The PDK used here is IHP SG13G2 with a modified .lib file: the timing, capacitance and power values were changed, while the .lef, .gds and wire RC files are unchanged. All results below are for the modified .lib, and differ from what the original PDK gives.

## config.mk

```make
export PLATFORM = ihp-sg13g2
export DESIGN_NAME = wokwi_395522292785089537
export DESIGN_NICKNAME = d
export VERILOG_FILES = /design/src/rtl/wokwi_395522292785089537_pkg.sv /design/src/rtl/wokwi_395522292785089537_alu.sv /design/src/rtl/wokwi_395522292785089537.sv
export SDC_FILE = /design/constraint.sdc
export NUM_CORES = 1
export LEC_CHECK = 0
export BUFFER_PORTS_ARGS = -buffer_cell sg13g2_buf_2
export CAP_MARGIN = 15
export CELL_PAD_IN_SITES_DETAIL_PLACEMENT = 2
export CELL_PAD_IN_SITES_GLOBAL_PLACEMENT = 2
export CORE_ASPECT_RATIO = 1.2
export CORE_MARGIN = 20
export CORE_UTILIZATION = 35
export CTS_CLUSTER_SIZE = 8
export DETAILED_ROUTE_END_ITERATION = 8
export GPL_TIMING_DRIVEN = 1
export LIB_FILES = /design/modified/sg13g2_stdcell_typ_1p20V_25C.lib
export PLACE_DENSITY = 0.75
export SLEW_MARGIN = 0
export SYNTH_ARGS = -nofsm -noshare
export SYNTH_HDL_FRONTEND = slang
export SYNTH_HIERARCHICAL = 1
export SYNTH_SLANG_ARGS = --single-unit
```

## constraint.sdc

```tcl
create_clock -name clk -period 6.6 [get_ports clk]
set_input_delay 0.66 -clock clk [delete_from_list [all_inputs] [get_ports clk]]
set_output_delay 0.66 -clock clk [all_outputs]
set_load 0.05 [all_outputs]
```

## src/rtl/wokwi_395522292785089537_pkg.sv

```systemverilog
// Shared types and constants for the 8-bit accumulator/ALU tile.
// Holds the opcode encoding, the datapath width and the default parameter values.
package wokwi_395522292785089537_pkg;

    localparam int W = 8;

    localparam logic [W-1:0] RESET_VALUE_DEF = 8'h00;
    localparam logic [W-1:0] LFSR_TAPS_DEF   = 8'hB8;

    typedef enum logic [2:0] {
        OP_NOP  = 3'b000,
        OP_LOAD = 3'b001,
        OP_ADD  = 3'b010,
        OP_SUB  = 3'b011,
        OP_SHL  = 3'b100,
        OP_SHR  = 3'b101,
        OP_XOR  = 3'b110,
        OP_LFSR = 3'b111
    } op_e;

endpackage

```

## src/rtl/wokwi_395522292785089537_alu.sv

```systemverilog
// Next-accumulator function for one opcode; SATURATE_EN clamps ADD/SUB instead of wrapping.
// Latency: purely combinational.
// Backpressure: none, a result is produced for every input combination.
module wokwi_395522292785089537_alu
    import wokwi_395522292785089537_pkg::*;
#(
    parameter logic [W-1:0] LFSR_TAPS = LFSR_TAPS_DEF
) (
    input  op_e          op,
    input  logic [W-1:0] acc,
    input  logic [4:0]   opd,
    output logic [W-1:0] next_acc
);

    logic [W-1:0] opd_ext;
    logic [W-1:0] add_res;
    logic [W-1:0] sub_res;
    logic [W-1:0] lfsr_res;

    assign opd_ext = {3'b000, opd};

`ifdef SATURATE_EN
    logic [W:0] sum;
    logic [W:0] diff;

    assign sum     = {1'b0, acc} + {1'b0, opd_ext};
    assign diff    = {1'b0, acc} - {1'b0, opd_ext};
    // The extra MSB is the carry on ADD and the borrow on SUB.
    assign add_res = sum[W]  ? {W{1'b1}} : sum[W-1:0];
    assign sub_res = diff[W] ? {W{1'b0}} : diff[W-1:0];
`else
    assign add_res = acc + opd_ext;
    assign sub_res = acc - opd_ext;
`endif

    // Zero is a lock-up state for the Galois register, so it is kicked to 1.
    assign lfsr_res = (acc == '0) ? 8'h01
                    : ((acc >> 1) ^ (acc[0] ? LFSR_TAPS : {W{1'b0}}));

    always_comb begin
        next_acc = acc;
        unique case (op)
            OP_NOP:  next_acc = acc;
            OP_LOAD: next_acc = opd_ext;
            OP_ADD:  next_acc = add_res;
            OP_SUB:  next_acc = sub_res;
            OP_SHL:  next_acc = {acc[W-2:0], opd[0]};
            OP_SHR:  next_acc = {opd[0], acc[W-1:1]};
            OP_XOR:  next_acc = acc ^ opd_ext;
            OP_LFSR: next_acc = lfsr_res;
            default: next_acc = acc;
        endcase
    end

endmodule

```

## src/rtl/wokwi_395522292785089537.sv

```systemverilog
// Registered 8-bit accumulator tile executing one ui_in opcode per clock (SATURATE_EN selects clamping ADD/SUB).
// Latency: 1 cycle from ui_in to uo_out, output driven straight from the register.
// Backpressure: none, an opcode is consumed every cycle.
module wokwi_395522292785089537
    import wokwi_395522292785089537_pkg::*;
#(
    parameter logic [W-1:0] RESET_VALUE = RESET_VALUE_DEF,
    parameter logic [W-1:0] LFSR_TAPS   = LFSR_TAPS_DEF
) (
    input  logic         clk,
    input  logic         rst,
    input  logic [W-1:0] ui_in,
    output logic [W-1:0] uo_out
);

    logic [W-1:0] acc;
    logic [W-1:0] next_acc;

    wokwi_395522292785089537_alu #(
        .LFSR_TAPS (LFSR_TAPS)
    ) u_alu (
        .op       (op_e'(ui_in[7:5])),
        .acc      (acc),
        .opd      (ui_in[4:0]),
        .next_acc (next_acc)
    );

    always_ff @(posedge clk) begin
        if (rst) begin
            acc <= RESET_VALUE;
        end else begin
            acc <= next_acc;
        end
    end

    assign uo_out = acc;

endmodule

```

## ihp-sg13g2_excerpts/config.mk

```make
# Some lines of ihp-sg13g2/config.mk
# The design's config.mk overrides what is set with ?=.
export DONT_USE_CELLS += \
sg13g2_lgcp_1 \
sg13g2_sighold \
sg13g2_slgcp_1 \
sg13g2_dfrbp_2
export CORE_MARGIN ?= 17.5
export PLACE_DENSITY ?= 0.65
export MIN_ROUTING_LAYER    ?= Metal2
export MAX_ROUTING_LAYER    ?= Metal5
```

## ihp-sg13g2_excerpts/tech.lef

```lef
# Some lines of ihp-sg13g2/lef/sg13g2_tech.lef
LAYER Metal2
  TYPE ROUTING ;
  DIRECTION VERTICAL ;
  PITCH 0.48 ;
  WIDTH 0.20 ;
END Metal2
LAYER Metal3
  TYPE ROUTING ;
  DIRECTION HORIZONTAL ;
  PITCH 0.42 ;
  WIDTH 0.20 ;
END Metal3
LAYER Metal4
  TYPE ROUTING ;
  DIRECTION VERTICAL ;
  PITCH 0.48 ;
  WIDTH 0.20 ;
END Metal4
LAYER Metal5
  TYPE ROUTING ;
  DIRECTION HORIZONTAL ;
  PITCH 0.42 ;
  WIDTH 0.20 ;
END Metal5
# Some lines of ihp-sg13g2/lef/sg13g2_stdcell.lef
SITE CoreSite
  CLASS CORE ;
  SIZE 0.48 BY 3.78 ;
END CoreSite
```

## ihp-sg13g2_excerpts/setRC.tcl

```tcl
# Some lines of ihp-sg13g2/setRC.tcl
# kohm/um and pF/um, for estimates until the routed wires are extracted.
set_layer_rc -layer Metal2 -resistance 2.53519E-03 -capacitance 1.69121E-04
set_layer_rc -layer Metal3 -resistance 1.54329E-03 -capacitance 1.82832E-04
set_layer_rc -layer Metal4 -resistance 6.31424E-04 -capacitance 1.66454E-04
set_layer_rc -layer Metal5 -resistance 6.84051E-04 -capacitance 8.57431E-05
set_wire_rc -signal -resistance 2.07259E-03 -capacitance 1.73072E-04
set_wire_rc -clock -resistance 2.48603E-03 -capacitance 1.44812E-04
```

## ihp-sg13g2_excerpts/modified/cells.lib

```liberty
/* Modified .lib (not the original IHP SG13G2 values) */
/* An excerpt, not the whole library; the values are the modified ones that the flow read. It holds,
   for a selection of cell families, the type with the most total area after synthesis of the first
   run. It also covers part of the worst setup path after synthesis of the first run. Delay tables
   are given for some arcs of that path, cut to the rows and columns near its slews and loads. Of an
   arc's conditions, only those that set its delay on the path are kept. Further tables are
   examples, with their first few index points only. Other cells, attributes and tables are omitted.
   */
/* /design/modified/sg13g2_stdcell_typ_1p20V_25C.lib (modified) */
library (sg13g2_stdcell_typ_1p20V_25C) {
  delay_model : table_lookup;
  capacitive_load_unit (1,pf);
  leakage_power_unit : "1pW";
  time_unit : "1ns";
  voltage_unit : "1V";
  input_threshold_pct_fall : 50;
  input_threshold_pct_rise : 50;
  nom_voltage : 1.2;
  output_threshold_pct_fall : 50;
  output_threshold_pct_rise : 50;
  slew_lower_threshold_pct_fall : 20;
  slew_lower_threshold_pct_rise : 20;
  slew_upper_threshold_pct_fall : 80;
  slew_upper_threshold_pct_rise : 80;
  power_lut_template (POWER_7x7ds1) {
    variable_1 : input_transition_time;
    variable_2 : total_output_net_capacitance;
  }
  lu_table_template (TIMING_DELAY_7x7ds1) {
    variable_1 : input_net_transition;
    variable_2 : total_output_net_capacitance;
  }
  power_lut_template (passive_POWER_7x1ds1) {
    variable_1 : input_transition_time;
  }
  cell (sg13g2_a221oi_1) {
    area : 14.5152;
    cell_leakage_power : 82.0851;
    pin (Y) {
      direction : "output";
      function : "!((A1*A2)+(B1*B2)+C1)";
      timing () {
        related_pin : "A1";
        timing_sense : negative_unate;
        timing_type : combinational;
        when : "(A2 * !B1 * !B2 * !C1)";
        cell_fall (TIMING_DELAY_7x7ds1) {
          index_1 ("0.0966, 0.174, 0.3294");
          index_2 ("0.001, 0.0234");
          values ( \
            "0.121529, 0.268997", \
            "0.155289, 0.322509", \
            "0.204766, 0.409387" \
          );
        }
      }
    }
    pin (A1) {
      direction : "input";
      capacitance : 0.00332254;
    }
    pin (A2) {
      direction : "input";
      capacitance : 0.00336277;
    }
    pin (B1) {
      direction : "input";
      capacitance : 0.00327547;
    }
    pin (B2) {
      direction : "input";
      capacitance : 0.00338306;
    }
    pin (C1) {
      direction : "input";
      capacitance : 0.00319861;
    }
  }
  cell (sg13g2_and2_1) {
    area : 9.072;
    cell_leakage_power : 53.6679;
    pin (X) {
      direction : "output";
      function : "(A*B)";
      timing () {
        related_pin : "A";
        timing_sense : positive_unate;
        timing_type : combinational;
        cell_rise (TIMING_DELAY_7x7ds1) {
          index_1 ("0.0186, 0.0966");
          index_2 ("0.001, 0.0234");
          values ( \
            "0.0629826, 0.128328", \
            "0.0935628, 0.159833" \
          );
        }
      }
    }
    pin (A) {
      direction : "input";
      capacitance : 0.00310192;
    }
    pin (B) {
      direction : "input";
      capacitance : 0.00309407;
    }
  }
  cell (sg13g2_buf_2) {
    area : 9.072;
    cell_leakage_power : 128.897;
    pin (X) {
      direction : "output";
      function : "A";
      timing () {
        related_pin : "A";
        timing_sense : positive_unate;
        timing_type : combinational;
        cell_rise (TIMING_DELAY_7x7ds1) {
          index_1 ("0.174, 0.3294, 0.6408, 1.263");
          index_2 ("0.001, 0.0468, 0.078");
          values ( \
            "0.157762, 0.255175, 0.313845", \
            "0.204741, 0.307821, 0.365536", \
            "0.269256, 0.385584, 0.442693", \
            "0.356561, 0.493739, 0.551963" \
          );
        }
      }
    }
    pin (A) {
      direction : "input";
      capacitance : 0.00240972;
    }
  }
  cell (sg13g2_dfrbpq_1) {
    area : 48.9888;
    cell_leakage_power : 188.891;
    pin (Q) {
      direction : "output";
      function : "IQ";
      timing () {
        related_pin : "CLK";
        timing_sense : non_unate;
        timing_type : rising_edge;
        cell_rise (TIMING_DELAY_7x7ds1) {
          index_1 ("0.0186, 0.0966");
          index_2 ("0.039, 0.0648");
          values ( \
            "0.468823, 0.596033", \
            "0.536547, 0.663123" \
          );
        }
      }
    }
    pin (CLK) {
      direction : "input";
      capacitance : 0.00299125;
      internal_power () {
        rise_power (passive_POWER_7x1ds1) {
          index_1 ("0.0186, 0.0966");
          values ( \
            "0.00894791, 0.00863501" \
          );
        }
      }
    }
    pin (D) {
      direction : "input";
      capacitance : 0.00153319;
    }
    pin (RESET_B) {
      direction : "input";
      capacitance : 0.00549359;
    }
    ff (IQ,IQN) {
      clear : "RESET_B'";
      clocked_on : "CLK";
      next_state : "D";
    }
  }
  cell (sg13g2_inv_1) {
    area : 5.4432;
    cell_leakage_power : 50.4026;
    pin (Y) {
      direction : "output";
      function : "!(A)";
      timing () {
        related_pin : "A";
        timing_sense : negative_unate;
        timing_type : combinational;
        cell_rise (TIMING_DELAY_7x7ds1) {
          index_1 ("0.0186, 0.0966");
          index_2 ("0.001, 0.0234, 0.039");
          values ( \
            "0.0285849, 0.118007, 0.17811", \
            "0.0553684, 0.177057, 0.239555" \
          );
        }
      }
    }
    pin (A) {
      direction : "input";
      capacitance : 0.00335492;
    }
  }
  cell (sg13g2_mux2_1) {
    area : 18.144;
    cell_leakage_power : 108.389;
    pin (X) {
      direction : "output";
      function : "(!S*A0)+(S*A1)";
      timing () {
        related_pin : "S";
        timing_sense : negative_unate;
        timing_type : combinational;
        when : "(A0 * !A1)";
        cell_fall (TIMING_DELAY_7x7ds1) {
          index_1 ("0.0966, 0.174");
          index_2 ("0.001, 0.0234");
          values ( \
            "0.275187, 0.380795", \
            "0.309226, 0.414645" \
          );
        }
      }
    }
    pin (A0) {
      direction : "input";
      capacitance : 0.00328105;
    }
    pin (A1) {
      direction : "input";
      capacitance : 0.00340384;
    }
    pin (S) {
      direction : "input";
      capacitance : 0.00595937;
    }
  }
  cell (sg13g2_nand2b_1) {
    area : 9.072;
    cell_leakage_power : 48.8748;
    pin (Y) {
      direction : "output";
      function : "!(!A_N*B)";
    }
    pin (A_N) {
      direction : "input";
      capacitance : 0.00224218;
    }
    pin (B) {
      direction : "input";
      capacitance : 0.00302537;
    }
  }
  cell (sg13g2_nand3_1) {
    area : 9.072;
    pin (Y) {
      direction : "output";
      function : "!(A*B*C)";
      timing () {
        related_pin : "B";
        timing_sense : negative_unate;
        timing_type : combinational;
        cell_rise (TIMING_DELAY_7x7ds1) {
          index_1 ("0.0186, 0.0966");
          index_2 ("0.001, 0.0234");
          values ( \
            "0.0528716, 0.166641", \
            "0.102114, 0.244197" \
          );
        }
      }
    }
    pin (A) {
      direction : "input";
      capacitance : 0.00287977;
    }
    pin (B) {
      direction : "input";
      capacitance : 0.00300949;
    }
    pin (C) {
      direction : "input";
      capacitance : 0.00297917;
    }
  }
  cell (sg13g2_nor2b_2) {
    area : 12.7008;
    cell_leakage_power : 133.609;
    pin (Y) {
      direction : "output";
      function : "!(A+!B_N)";
    }
    pin (A) {
      direction : "input";
      capacitance : 0.00646568;
    }
    pin (B_N) {
      direction : "input";
      capacitance : 0.00305574;
    }
  }
  cell (sg13g2_nor3_2) {
    area : 16.3296;
    pin (Y) {
      direction : "output";
      function : "!(A+B+C)";
      timing () {
        related_pin : "B";
        timing_sense : negative_unate;
        timing_type : combinational;
        cell_rise (TIMING_DELAY_7x7ds1) {
          index_1 ("0.0186, 0.0966");
          index_2 ("0.001, 0.0468");
          values ( \
            "0.0659915, 0.274783", \
            "0.0910285, 0.304458" \
          );
        }
      }
    }
    pin (A) {
      direction : "input";
      capacitance : 0.00656605;
    }
    pin (B) {
      direction : "input";
      capacitance : 0.00655705;
    }
    pin (C) {
      direction : "input";
      capacitance : 0.00635191;
    }
  }
  cell (sg13g2_o21ai_1) {
    area : 9.072;
    cell_leakage_power : 59.5208;
    pin (Y) {
      direction : "output";
      function : "!((A1+A2)*B1)";
      timing () {
        related_pin : "A1";
        timing_sense : negative_unate;
        timing_type : combinational;
        cell_rise (TIMING_DELAY_7x7ds1) {
          index_1 ("0.0186, 0.0966, 0.174");
          index_2 ("0.001, 0.0234");
          values ( \
            "0.0875624, 0.292951", \
            "0.124906, 0.335402", \
            "0.149188, 0.371732" \
          );
        }
      }
      internal_power () {
        related_pin : "B1";
        rise_power (POWER_7x7ds1) {
          index_1 ("0.0186, 0.0966");
          index_2 ("0.001, 0.0234");
          values ( \
            "0.00162257, 0.00211461", \
            "0.00147563, 0.00188848" \
          );
        }
      }
    }
    pin (A1) {
      direction : "input";
      capacitance : 0.00387728;
    }
    pin (A2) {
      direction : "input";
      capacitance : 0.00384169;
    }
    pin (B1) {
      direction : "input";
      capacitance : 0.00369107;
    }
  }
  cell (sg13g2_or2_1) {
    area : 9.072;
    cell_leakage_power : 63.1923;
    pin (X) {
      direction : "output";
      function : "(A+B)";
      timing () {
        related_pin : "A";
        timing_sense : positive_unate;
        timing_type : combinational;
        cell_rise (TIMING_DELAY_7x7ds1) {
          index_1 ("0.0186, 0.0966");
          index_2 ("0.001, 0.0234");
          values ( \
            "0.10146, 0.220214", \
            "0.168355, 0.28805" \
          );
        }
      }
    }
    pin (A) {
      direction : "input";
      capacitance : 0.00278969;
    }
    pin (B) {
      direction : "input";
      capacitance : 0.00259575;
    }
  }
  cell (sg13g2_tiehi) {
    area : 7.2576;
    cell_leakage_power : 26.7104;
    pin (L_HI) {
      direction : "output";
      function : "1";
    }
  }
  cell (sg13g2_xnor2_1) {
    area : 14.5152;
    cell_leakage_power : 103.227;
    pin (Y) {
      direction : "output";
      function : "!(A^B)";
      timing () {
        related_pin : "A";
        timing_sense : non_unate;
        timing_type : combinational;
        cell_rise (TIMING_DELAY_7x7ds1) {
          index_1 ("0.0186, 0.0966");
          index_2 ("0.001, 0.0234");
          values ( \
            "0.0511323, 0.17523", \
            "0.0770215, 0.205468" \
          );
        }
      }
      internal_power () {
        related_pin : "B";
        rise_power (POWER_7x7ds1) {
          index_1 ("0.0186, 0.0966");
          index_2 ("0.001, 0.0234, 0.039");
          values ( \
            "0.0070001, 0.00697101, 0.00681219", \
            "0.00670337, 0.00684211, 0.00680839" \
          );
        }
      }
    }
    pin (A) {
      direction : "input";
      capacitance : 0.00635262;
    }
    pin (B) {
      direction : "input";
      capacitance : 0.00574979;
    }
  }
}
```

# results with the modified .lib
Use of the excerpt's cells after synthesis of the first run
{"cell_type": "dfrbpq_1", "n": 8, "total_area_um2": 391.9}
{"cell_type": "o21ai_1", "n": 22, "total_area_um2": 199.6}
{"cell_type": "xnor2_1", "n": 9, "total_area_um2": 130.6}
{"cell_type": "nor2b_2", "n": 10, "total_area_um2": 127.0}
{"cell_type": "a221oi_1", "n": 8, "total_area_um2": 116.1}
{"cell_type": "mux2_1", "n": 5, "total_area_um2": 90.7}
{"cell_type": "nand2b_1", "n": 9, "total_area_um2": 81.6}
{"cell_type": "buf_2", "n": 7, "total_area_um2": 63.5}
{"cell_type": "and2_1", "n": 5, "total_area_um2": 45.4}
{"cell_type": "inv_1", "n": 7, "total_area_um2": 38.1}
{"cell_type": "nand3_1", "n": 4, "total_area_um2": 36.3}
{"cell_type": "or2_1", "n": 4, "total_area_um2": 36.3}
{"cell_type": "nor3_2", "n": 1, "total_area_um2": 16.3}
{"cell_type": "tiehi", "n": 1, "total_area_um2": 7.3}
{"cell_type": "types not in the excerpt (18)", "n": 88, "total_area_um2": 912.3}
{"cell_type": "total", "n": 188, "total_area_um2": 2293.0}

Cell delays on the worst setup path before layout of the first run
OpenSTA, ideal clock, no wires.
{"block": "synth_launch", "path_kind": "reg2reg", "launch_clk_at_ns": 0.0000}
{"cell_type": "dfrbpq_1", "pins": "CLK to Q", "edge_in_out": "rise to rise", "input_slew_ns": 0.0000, "load_pF": 0.0524, "cell_delay_ns": 0.5191, "out_arrival_ns": 0.5191}
{"cell_type": "buf_2", "pins": "A to X", "edge_in_out": "rise to rise", "input_slew_ns": 0.3885, "load_pF": 0.0257, "cell_delay_ns": 0.2739, "out_arrival_ns": 0.7930}
{"cell_type": "a221oi_1", "pins": "A1 to Y", "edge_in_out": "rise to fall", "input_slew_ns": 0.0986, "load_pF": 0.0033, "cell_delay_ns": 0.1375, "out_arrival_ns": 0.9304}
{"cell_type": "a221oi_1", "pins": "B1 to Y", "edge_in_out": "fall to rise", "input_slew_ns": 0.1655, "load_pF": 0.0186, "cell_delay_ns": 0.4226, "out_arrival_ns": 1.3530}
{"cell_type": "nor2b_2", "pins": "B_N to Y", "edge_in_out": "rise to rise", "input_slew_ns": 0.4142, "load_pF": 0.0096, "cell_delay_ns": 0.2235, "out_arrival_ns": 1.5766}
{"cell_type": "nor3_1", "pins": "B to Y", "edge_in_out": "rise to fall", "input_slew_ns": 0.0773, "load_pF": 0.0066, "cell_delay_ns": 0.0655, "out_arrival_ns": 1.6421}
{"cell_type": "nor3_2", "pins": "B to Y", "edge_in_out": "fall to rise", "input_slew_ns": 0.0758, "load_pF": 0.0184, "cell_delay_ns": 0.1650, "out_arrival_ns": 1.8072}
{"cell_type": "mux2_1", "pins": "S to X", "edge_in_out": "rise to fall", "input_slew_ns": 0.1589, "load_pF": 0.0029, "cell_delay_ns": 0.3115, "out_arrival_ns": 2.1187}
{"cell_type": "nand3_1", "pins": "B to Y", "edge_in_out": "fall to rise", "input_slew_ns": 0.0653, "load_pF": 0.0031, "cell_delay_ns": 0.0947, "out_arrival_ns": 2.2134}
{"cell_type": "nor2b_2", "pins": "B_N to Y", "edge_in_out": "rise to rise", "input_slew_ns": 0.0696, "load_pF": 0.0015, "cell_delay_ns": 0.1070, "out_arrival_ns": 2.3204}
{"block": "synth_path_end", "arrival_ns": 2.3204, "t_required_ns": 6.3907, "path_slack_ns": 4.0703}

# results with the modified .lib
==> results of run 1 <==
-- cell usage after synthesis (7+ instances only) --
library cell / number
nor2b_2: 10
buf_1: 8
nand2b_1: 9
o21ai_1: 22
dfrbpq_1: 8
a221oi_1: 8
inv_1: 7
xor2_1: 8
nor2_1: 13
a22oi_1: 10
a21oi_1: 9
xnor2_1: 9
nor2b_1: 7
nor3_1: 8
nand2_1: 11
buf_2: 7
-- final timing paths --
check / cells past startpoint / end / from
max: 9 / uo_out[3]$_SDFF_PP0_ / ui_in[7]
min: 2 / uo_out[6]$_SDFF_PP0_ / rst
max reg2reg: 8 / uo_out[6]$_SDFF_PP0_ / uo_out[1]$_SDFF_PP0_
min reg2reg: 4 / uo_out[7]$_SDFF_PP0_ / uo_out[7]$_SDFF_PP0_
-- routing by layer --
layer | global-route usage, % | vias up
Metal5 | 0 | -
Metal4 | 0 | 0
Metal3 | 8.66 | 23
Metal2 | 16.3 | 643
Metal1 | - | 708
-- area by class of cell --
type	instances	area, µm²
Multi-Input combinational cell	154	1660
Tie cell	8	58.1
Inverter	7	38.1
Sequential cell	8	392
Fill cell	471	3650
Timing Repair Buffer	33	270
Clock buffer	3	43.5
-- logic make-up after synthesis --
kind of cell    after synthesis
buf+inv                      25
mux                           6
compound gates               51
flops                         8
other cells                   1
xor+xnor                     17
simple gates                 80
-- stage by stage --
step,cell area [µm²],setup WS (ns)
after floorplan,2340,4.07
after global placement,2420,3.46
after detailed placement,2420,3.28
after CTS,2460,3.51
after global routing,2460,3.33
final,2460,3.53
-- power by group through the flow --
stage | combinational (mW) | sequential [mW] | clock, mW
final | 0.0809 | 0.0633 | 0.0281
after global routing | 0.0891 | 0.0642 | 0.0309
after CTS | 0.0809 | 0.0635 | 0.0285
after detailed placement | 0.0804 | 0.0643 | 0
after global placement | 0.0772 | 0.0642 | 0
after floorplan | 0.0577 | 0.0685 | 0
-- worst max-delay path, delay by kind of cell --
family          cells  cell delay [ns]
compound gates      4             1.08
buf+inv             1             0.14
xor+xnor            1             0.13
simple gates        3             1.08
-- cell usage in the layout (no fill, tap or decap), drive strengths merged --
master	instances
or4	2
nor2	13
nand4	1
and4	1
inv	7
nand2	12
tiehi	8
a21oi	9
nor2b	17
a221oi	8
dfrbpq	8
mux2	5
nand3	4
or2	4
nor4	2
xnor2	9
xor2	8
o21ai	22
nand3b	1
nand2b	9
a22oi	10
mux4	1
buf	36
nor3	9
and2	5
a21o	2
==> summary.md, run 1 <==
| Metric | Value |
|---|---|
| Hold WS | `0.761 ns` |
| Initial core utilization | `37.6%` |
| Gpl congestion | `0.477` |
| I/O Buffers | `17` |
| Net Sw Power | `0.0689 mW` |
| Area contributors post-synth | `dfrbpq_1 (17%), o21ai_1 (8.7%), xnor2_1 (5.7%)` |
| Layout cell share with drive strength beyond 1 | `15.0%` |
| Clock power frac | `16.3%` |
| DRT Metal2 WL | `3490 µm` |
| Initial antenna violation count | `0` |
| Fin Setup TNS | `0 ns` |
| Clk buf depth | `2` |
| Vias per inst | `6.45` |
| Non-Filler Instances | `213` |
| Detailed placement HPWL | `4980 µm` |
| Unrepaired setup endpoints after global routing | `false` |
| Leak pwr | `106 nW` |
| NumNets Final | `225` |
| Mapped Cells | `188` |
| Vias in the first global route | `1444` |
| Register area share after synthesis | `17.1%` |
| Crit path max fanout | `8` |
| Dpl cells | `210` |
| Grt total ovfl | `0` |
| Combinational Power Share | `47.0%` |
| Number of max-cap violations | `0` |
| XOR/XNOR Fraction of Synth Area | `10.8%` |
| CTS tree | `built` |
| Final Skew | `0.00266 ns` |
| Site Rows | `22` |
| Seq cells post-synth | `8` |
| Die X | `114 µm` |
| N_taps | `0` |
| Drt drc | `0` |
| CTS resizes | `0` |
| Drt first-iter violations | `121` |
| Final Power | `0.172 mW` |
| Fmax | `0.325 GHz` |
| N_diodes | `0` |
| Largest net degree at the start of global routing | `9` |
| IO Count | `18` |
| Clock slew at reported path FFs | `0.06 ns` |
| Mux cell area share after synthesis | `5.62%` |
| Clock latency at the later pin of the worst-skew pair | `0.23 ns` |
| Synth warnings | `4` |
| DRT Wirelength | `6040 µm` |
| Final setup vio count | `0` |
| Slew @ Worst Pin | `0.661 ns` |
| Root Buffer | `buf_4` |
| Cts hold-fix bufs | `0` |
| Worst ir drop on vdd | `0.286 mV` |
| Wire length on Metal3 | `2480 µm` |
| CP Class | `in -> reg` |
| Clock buffer count from CTS | `3` |
| First-pass GRT wire length | `9740 µm` |
| Max-fanout violation count | `0` |
| CP arrival | `3.09 ns` |
| CP endpoint kind | `flip-flop` |
| Compound-cell area share of the yosys netlist | `23.2%` |
| Total core area | `0.00611 mm²` |
| Number of library cell types mapped by synthesis | `32` |
| Number of flip-flops under the largest register name | `8` |
| Area share of the largest cell type after synthesis | `17.1%` |
| Worst-path cell chain | `buf_2 > nand3b_1 > o21ai_1 > a221oi_1 > nand2b_1 > a221oi_1 > xnor2_1 > o21ai_1 > nor2b_2` |
| Highest Signal Layer | `Metal4` |
| Worst path required time | `6.62 ns` |
| DR WL/cell | `28.4 µm` |
| Area Growth Syn to Fin | `7.36%` |
| Post-layout min period | `3.07 ns` |
| Slew Limit Fails | `0` |
| Critical-path top delay cell | `nand3b_1` |
| Metal4 WL post-DR | `66 µm` |
| Final antenna-violating net count | `0` |
| Startpoint Class | `primary input` |
| # H-tree levels | `1` |
| Drt pass-1 iters | `4` |
| Synth Flop Type | `dfrbpq_1` |
| Post-CTS setup buffers | `0` |
| Synth Area per Inst | `12.2 µm²` |
| P_int | `0.103 mW` |
| Synthesized area | `0.00229 mm²` |
| Die area | `0.0147 mm²` |
| Layout Utilization | `40.3%` |
| Endpoints failing hold | `0` |
| Area leader, netlist | `dfrbpq_1` |
| Worst R2R Setup Slack | `4.01 ns` |
| Peak per-stage delay on the critical path | `0.65 ns` |
| All-layer global routing usage | `5.99%` |
| Rel. slew slack | `73.6%` |
| Largest family of logic cells by synthesized area | `simple AND/OR/NAND/NOR gates` |
| Post-route clock period utilization | `46.6%` |
| Switching share of power | `40.0%` |
| Die Y-Extent | `129 µm` |
| Simple-Gate Fraction of Synth Area | `32.8%` |
| Status | `finished clean` |
| Via count | `1374` |
| P per Cell Area | `70.0 mW/mm²` |
| Flop pwr share | `36.8%` |
| Clock Sinks | `8` |
| Hold Crit Class | `in -> reg` |
Power figures use the tool's default switching activity.
==> inputs of run 2 (changes only) <==
--- a/config.mk
+++ b/config.mk
@@ -11,12 +11,12 @@
 export CELL_PAD_IN_SITES_GLOBAL_PLACEMENT = 2
 export CORE_ASPECT_RATIO = 1.2
 export CORE_MARGIN = 20
-export CORE_UTILIZATION = 35
+export CORE_UTILIZATION = 33
 export CTS_CLUSTER_SIZE = 8
 export DETAILED_ROUTE_END_ITERATION = 8
 export GPL_TIMING_DRIVEN = 1
 export LIB_FILES = /design/modified/sg13g2_stdcell_typ_1p20V_25C.lib
-export PLACE_DENSITY = 0.75
+export PLACE_DENSITY = 0.74
 export SLEW_MARGIN = 0
 export SYNTH_ARGS = -nofsm -noshare
 export SYNTH_HDL_FRONTEND = slang
==> constraint.sdc (replaced) <==
create_clock -name clk -period 2.5 [get_ports clk]
set_input_delay 0.25 -clock clk [delete_from_list [all_inputs] [get_ports clk]]
set_output_delay 0.25 -clock clk [all_outputs]
set_load 0.05 [all_outputs]
# results with the modified .lib
==> run 2 against run 1 <==
  * Via count grew 2.8%
  * Cell area increased by 3.5%
  * Clock skew increased by 0.0036 ns
  * Critical path type is now reg -> reg
  * Worst hold slack got worse by 0.41 ns
==> summary.md, run 2 (synthesized netlist as in run 1, its figures left out) <==
| Metric | Value |
|---|---|
| Clock buffer count from CTS | `3` |
| Drt pass-1 iters | `4` |
| Die X | `116 µm` |
| Fill cells | `502` |
| Site Rows | `23` |
| Drt first-iter violations | `96` |
| CP endpoint kind | `flip-flop` |
| CTS tree | `built` |
| Most frequent cells in the layout | `buf_1 (22), o21ai_1 (22), buf_2 (19), nor2_1 (13), nand2_1 (11)` |
| I/O Buffers | `17` |
| DR WL/cell | `28.0 µm` |
| Final antenna-violating net count | `0` |
| Via count | `1412` |
| CP arrival | `2.28 ns` |
| P_int | `0.281 mW` |
| N_taps | `0` |
| N_diodes | `0` |
| Endpoints failing hold | `0` |
| # H-tree levels | `1` |
| Final Skew | `0.00626 ns` |
| Leak pwr | `119 nW` |
| Unrepaired setup endpoints after global routing | `false` |
| RR Startpoint | `uo_out[2]$_SDFF_PP0_` |
| Worst r2r path cells | `10` |
| Root Buffer | `buf_4` |
| Status | `finished clean` |
| CP Class | `reg -> reg` |
| Finished Cell Area | `0.00255 mm²` |
| CP Capture Point | `uo_out[6]$_SDFF_PP0_` |
| Max-fanout violation count | `0` |
| Sequential cell area | `394 µm²` |
| Die Y-Extent | `131 µm` |
| Number of flip-flops under the largest register name | `8` |
| P per Cell Area | `184 mW/mm²` |
| NumNets Final | `233` |
| Hold Crit Class | `in -> reg` |
| Non-Filler Instances | `222` |
| Worst ir drop on vdd | `3.00 mV` |
| CTS resizes | `0` |
| Startpoint Class | `flip-flop` |
| Slew Limit Fails | `0` |
| Net Sw Power | `0.189 mW` |
| IO Count | `18` |
| Largest net degree at the start of global routing | `9` |
| Worst path required time | `2.52 ns` |
| Flop pwr share | `35.2%` |
| Min-Delay Path Depth | `2` |
| Layout cell share with drive strength beyond 1 | `16.2%` |
| Multi-input logic area | `0.00166 mm²` |
| Fin Setup TNS | `0 ns` |
| Clock latency at the later pin of the worst-skew pair | `0.24 ns` |
| Initial core utilization | `34.8%` |
| Crit path max fanout | `8` |
| Vias in the first global route | `1496` |
| Detailed placement HPWL | `5170 µm` |
| Drt drc | `0` |
| All-layer global routing usage | `5.59%` |
| Post-DP Area | `0.00250 mm²` |
| Post-route clock period utilization | `90.6%` |
| Clock Sinks | `8` |
| Initial antenna violation count | `0` |
| Die area | `0.0152 mm²` |
| Area Growth Syn to Fin | `11.2%` |
| Rel. slew slack | `86.7%` |
| Slew @ Worst Pin | `0.333 ns` |
| Grt total ovfl | `0` |
| DRT Wirelength | `6210 µm` |
| Critical path launch point | `uo_out[2]$_SDFF_PP0_` |
| Worst R2R Setup Slack | `0.23 ns` |
| R2R Path End | `uo_out[6]$_SDFF_PP0_` |
| Switching share of power | `40.2%` |
| Clock slew at reported path FFs | `0.06 ns` |
| Post-layout min period | `2.27 ns` |
| Dpl cells | `218` |
| Final setup vio count | `0` |
| Post-CTS setup buffers | `0` |
| First-pass GRT wire length | `9810 µm` |
| Clk buf depth | `2` |
| Combinational Power Share | `47.1%` |
| Clock power frac | `17.7%` |
| Fmax | `0.441 GHz` |
| Gpl congestion | `0.511` |
| Number of max-cap violations | `0` |
| Final Power | `0.470 mW` |
| Total core area | `0.00659 mm²` |
| Vias per inst | `6.36` |
| Cts hold-fix bufs | `0` |
-- run 2: changes by cell type in the layout (fill, tap and decap cells not counted), sizes merged --
cell	change
buf	+9
-- run 2: how the worst min path moves through the flow --
stage	startpoint	to	slack, ns
finish	rst	uo_out[1]$_SDFF_PP0_	0.35
global route	rst	uo_out[1]$_SDFF_PP0_	0.35
CTS	rst	uo_out[0]$_SDFF_PP0_	0.35
detailed placement	rst	uo_out[0]$_SDFF_PP0_	0.61
global placement	rst	uo_out[0]$_SDFF_PP0_	0.61
floorplan	rst	uo_out[1]$_SDFF_PP0_	0.42
-- run 2: power by group through the flow --
| stage | Combinational (mW) | Clock [mW] | Sequential [mW] |
|---|---|---|---|
| finish | 0.221 | 0.0833 | 0.165 |
| global route | 0.241 | 0.0907 | 0.167 |
| CTS | 0.221 | 0.0847 | 0.165 |
| floorplan | 0.152 | 0 | 0.181 |
| global placement | 0.211 | 0 | 0.167 |
| detailed placement | 0.221 | 0 | 0.168 |
-- run 2: area by class of cell --
class	instances	share of cell area [%]
multi-input combinational	154	65.1
sequential	8	15.4
timing repair buffer	41	13.7
tie	8	2.28
clock buffer	4	1.99
inverter	7	1.49
-- run 2: metrics by stage --
stage	hold slack [ns]	utilization (%)	setup WS, ns
4_1_cts	0.348	38.6	0.134
5_1_grt	0.350	38.7	0.0255
6_report	0.348	38.7	0.234
3_5_place_dp	0.610	37.9	0.0988
2_1_floorplan	0.417	-	0.0341
3_3_place_gp	0.606	37.9	0.117
-- run 2: worst max-delay path, cell delays in order (launching register included) --
cell      delay [ns]
dfrbpq_1        0.43
buf_2           0.25
nor2_1          0.10
nor3_1          0.13
nor4_1          0.09
a21oi_1         0.19
nor3_1          0.11
nor3_2          0.20
mux2_1          0.33
nand3_1         0.10
nor2b_2         0.12
-- run 2: metal layers --
layer	up-vias	wire length (µm)	GRT usage, %	share of wire, %
Metal1	726	-	-	-
Metal2	657	3620	15.7	58
Metal3	29	2480	7.77	40
Metal4	0	118	0	1.9
Metal5	-	0	0	0
==> inputs of run 3 (changes only) <==
--- a/config.mk
+++ b/config.mk
@@ -11,7 +11,7 @@
 export CELL_PAD_IN_SITES_GLOBAL_PLACEMENT = 2
 export CORE_ASPECT_RATIO = 1.2
 export CORE_MARGIN = 20
-export CORE_UTILIZATION = 33
+export CORE_UTILIZATION = 32
 export CTS_CLUSTER_SIZE = 8
 export DETAILED_ROUTE_END_ITERATION = 8
 export GPL_TIMING_DRIVEN = 1
@@ -20,5 +20,4 @@
 export SLEW_MARGIN = 0
 export SYNTH_ARGS = -nofsm -noshare
 export SYNTH_HDL_FRONTEND = slang
-export SYNTH_HIERARCHICAL = 1
 export SYNTH_SLANG_ARGS = --single-unit
# results with the modified .lib
==> run 3 against run 2 <==
  * The flow now finishes with violations (setup timing)
  * Worst setup slack lost 0.47 ns
  * Final cell count grew 25%
  * Clock skew shrank 0.0051 ns
  * Combinational power grew 10%
  * Critical path depth shrank 1
  * Critical endpoint is now uo_out[7]$_SDFFE_PP0P_
  * Largest power group unchanged
==> summary.md, run 3 <==
| Metric | Value |
|---|---|
| Net Sw Power | `0.203 mW` |
| Synth Flop Type | `dfrbpq_1` |
| Number of max-cap violations | `0` |
| Place WS | `-0.320 ns` |
| Die X | `117 µm` |
| Initial core utilization | `34.3%` |
| Clk buf depth | `2` |
| Dpl cells | `269` |
| CTS tree | `built` |
| All-layer global routing usage | `6.73%` |
| Die Y-Extent | `133 µm` |
| P_int | `0.286 mW` |
| Number of flip-flops under the largest register name | `8` |
| Initial antenna violation count | `0` |
| Fin Setup TNS | `-0.679 ns` |
| Crit path max fanout | `5` |
| Layout cell share with drive strength beyond 1 | `13.3%` |
| Peak per-stage delay on the critical path | `0.39 ns` |
| Slew @ Worst Pin | `0.385 ns` |
| Area share of the largest cell type after synthesis | `17.0%` |
| Post-route clock period utilization | `109%` |
| Seq cells post-synth | `8` |
| P per Cell Area | `167 mW/mm²` |
| Largest net degree at the start of global routing | `9` |
| Setup WS post-layout | `-0.234 ns` |
| Leak pwr | `113 nW` |
| Drt pass-1 iters | `4` |
| Commonest cells post-synth | `nor2_1 (25), nand2_1 (23), o21ai_1 (21)` |
| Final Skew | `0.00120 ns` |
| Switching share of power | `41.5%` |
| Layout Utilization | `43.5%` |
| NumNets Final | `289` |
| I/O Buffers | `17` |
| Startpoint Class | `flip-flop` |
| Hold WS | `0.319 ns` |
| WP buf/inv | `1` |
| CP endpoint kind | `flip-flop` |
| Violated checks | `setup timing` |
| Finished Cell Area | `0.00292 mm²` |
| Site Rows | `23` |
| Register area share after synthesis | `17.0%` |
| Area leader, netlist | `dfrbpq_1` |
| Clock slew at reported path FFs | `0.05 ns` |
| Endpoints failing hold | `0` |
| DRT Wirelength | `7710 µm` |
| N_taps | `0` |
| Drt drc | `0` |
| # H-tree levels | `1` |
| Die area | `0.0156 mm²` |
| Final setup vio count | `5` |
| Clock power frac | `15.9%` |
| Synth warnings | `1` |
| Commonest non-fill, non-tap cell in the layout | `buf_1` |
| Slew Limit Fails | `0` |
| Detailed placement HPWL | `6310 µm` |
| Top-count cell post-synth | `nor2_1` |
| Rel. slew slack | `84.6%` |
| Grt total ovfl | `0` |
| Unrepaired setup endpoints after global routing | `true` |
| Status | `finished, violations left` |
| Total core area | `0.00672 mm²` |
| Critical path's most frequent cell | `a221oi_1` |
| Mapped Cells | `206` |
| Clock Sinks | `8` |
| Hold Crit Class | `in -> reg` |
| Flop pwr share | `34.3%` |
| Fmax | `0.366 GHz` |
| Post-layout min period | `2.73 ns` |
| Max-fanout violation count | `0` |
| Final Power | `0.488 mW` |
| Gpl congestion | `0.478` |
| Worst ir drop on vdd | `1.50 mV` |
| Top delay family on crit path | `compound AO/OA/AOI/OAI gates` |
| Synthesized area | `0.00230 mm²` |
| Area Growth Syn to Fin | `26.7%` |
| Area contributors post-synth | `dfrbpq_1 (17%), a221oi_1 (10%), o21ai_1 (8.3%)` |
| CP arrival | `2.75 ns` |
| Drt first-iter violations | `71` |
| Worst path required time | `2.51 ns` |
| Worst-path cell chain | `buf_8 > a221oi_1 > o21ai_1 > a221oi_1 > a221oi_1 > o21ai_1 > mux2_1 > mux2_1 > nor3_2` |
| Critical-path top delay cell | `dfrbpq_2` |
| Clock buffer count from CTS | `3` |
| Fill cells | `521` |
| Via count | `1715` |
| N_diodes | `0` |
| Synth Area per Inst | `11.2 µm²` |
| First-pass GRT wire length | `12000 µm` |
| Post-DP Area | `0.00280 mm²` |
| CP Class | `reg -> reg` |
| Clock latency at the later pin of the worst-skew pair | `0.23 ns` |
| DR WL/cell | `27.7 µm` |
| Most frequent cells in the layout | `buf_1 (56), nor2_1 (25), nand2_1 (21), o21ai_1 (21), buf_2 (21)` |
| Combinational Power Share | `49.7%` |
| Number of library cell types mapped by synthesis | `30` |
| Vias in the first global route | `1784` |
| IO Count | `18` |
| Root Buffer | `buf_4` |
| Non-Filler Instances | `278` |
| Vias per inst | `6.17` |
| Final antenna-violating net count | `0` |
run 3: changes by cell type in the layout (fill, tap and decap cells not counted), sizes merged, moves of 8 or more:
cell,delta
nor2,+13
buf,+38
a221oi,+8
a21oi,+11
nor2b,-13
nand2,+11
run 3: final timing paths:
kind         cells after the start                     end  slack [ns]              startpoint
min reg2reg                      2  uo_out[6]$_SDFFE_PP0P_        0.80  uo_out[6]$_SDFFE_PP0P_
min                              2  uo_out[7]$_SDFFE_PP0P_        0.32                     rst
max                              9  uo_out[7]$_SDFFE_PP0P_       -0.23  uo_out[1]$_SDFFE_PP0N_
max reg2reg                      9  uo_out[7]$_SDFFE_PP0P_       -0.23  uo_out[1]$_SDFFE_PP0N_
run 3: power groups by stage:
stage	sequential [mW]	combinational, mW	clock [mW]
after CTS	0.168	0.239	0.0801
after detailed placement	0.170	0.233	0
final	0.168	0.243	0.0778
after global routing	0.170	0.264	0.0850
after floorplan	0.184	0.140	0
after global placement	0.169	0.221	0
run 3: metal layers:
metal | vias up | routed length [µm] | track usage (%)
Metal2 | 812 | 4420 | 18.8
Metal4 | 0 | 219 | 0
Metal5 | - | 0 | 0
Metal3 | 35 | 3070 | 9.37
Metal1 | 868 | - | -
run 3: kinds of logic (layout without fill, tap and decap cells):
family                 after synthesis  after routing  synth area share (%)
multiplexers                         4              4                  3.15
XOR/XNOR                            15             15                  9.45
buffers and inverters               32             97                  10.7
other                                1              8                 0.315
AO/OA/AOI/OAI                       60             60                  27.6
flip-flops                           8              8                  17.0
AND/OR/NAND/NOR                     86             86                  31.7
run 3: final cells by class:
cell class                      instances  area (µm²)  area share (%)
Multi-Input combinational cell        165        1680            57.4
Timing Repair Buffer                   79         660            22.6
Sequential cell                         8         396            13.5
Inverter                               14        78.0            2.67
Tie cell                                8        58.1            1.99
Clock buffer                            4        50.8            1.74
run 3: repair_timing:
action                     CTS  global route
pin swaps                    4             5
gates resized for setup      5             3
hold buffers                 0             0
setup endpoints to repair    3             5
setup buffers                3             3
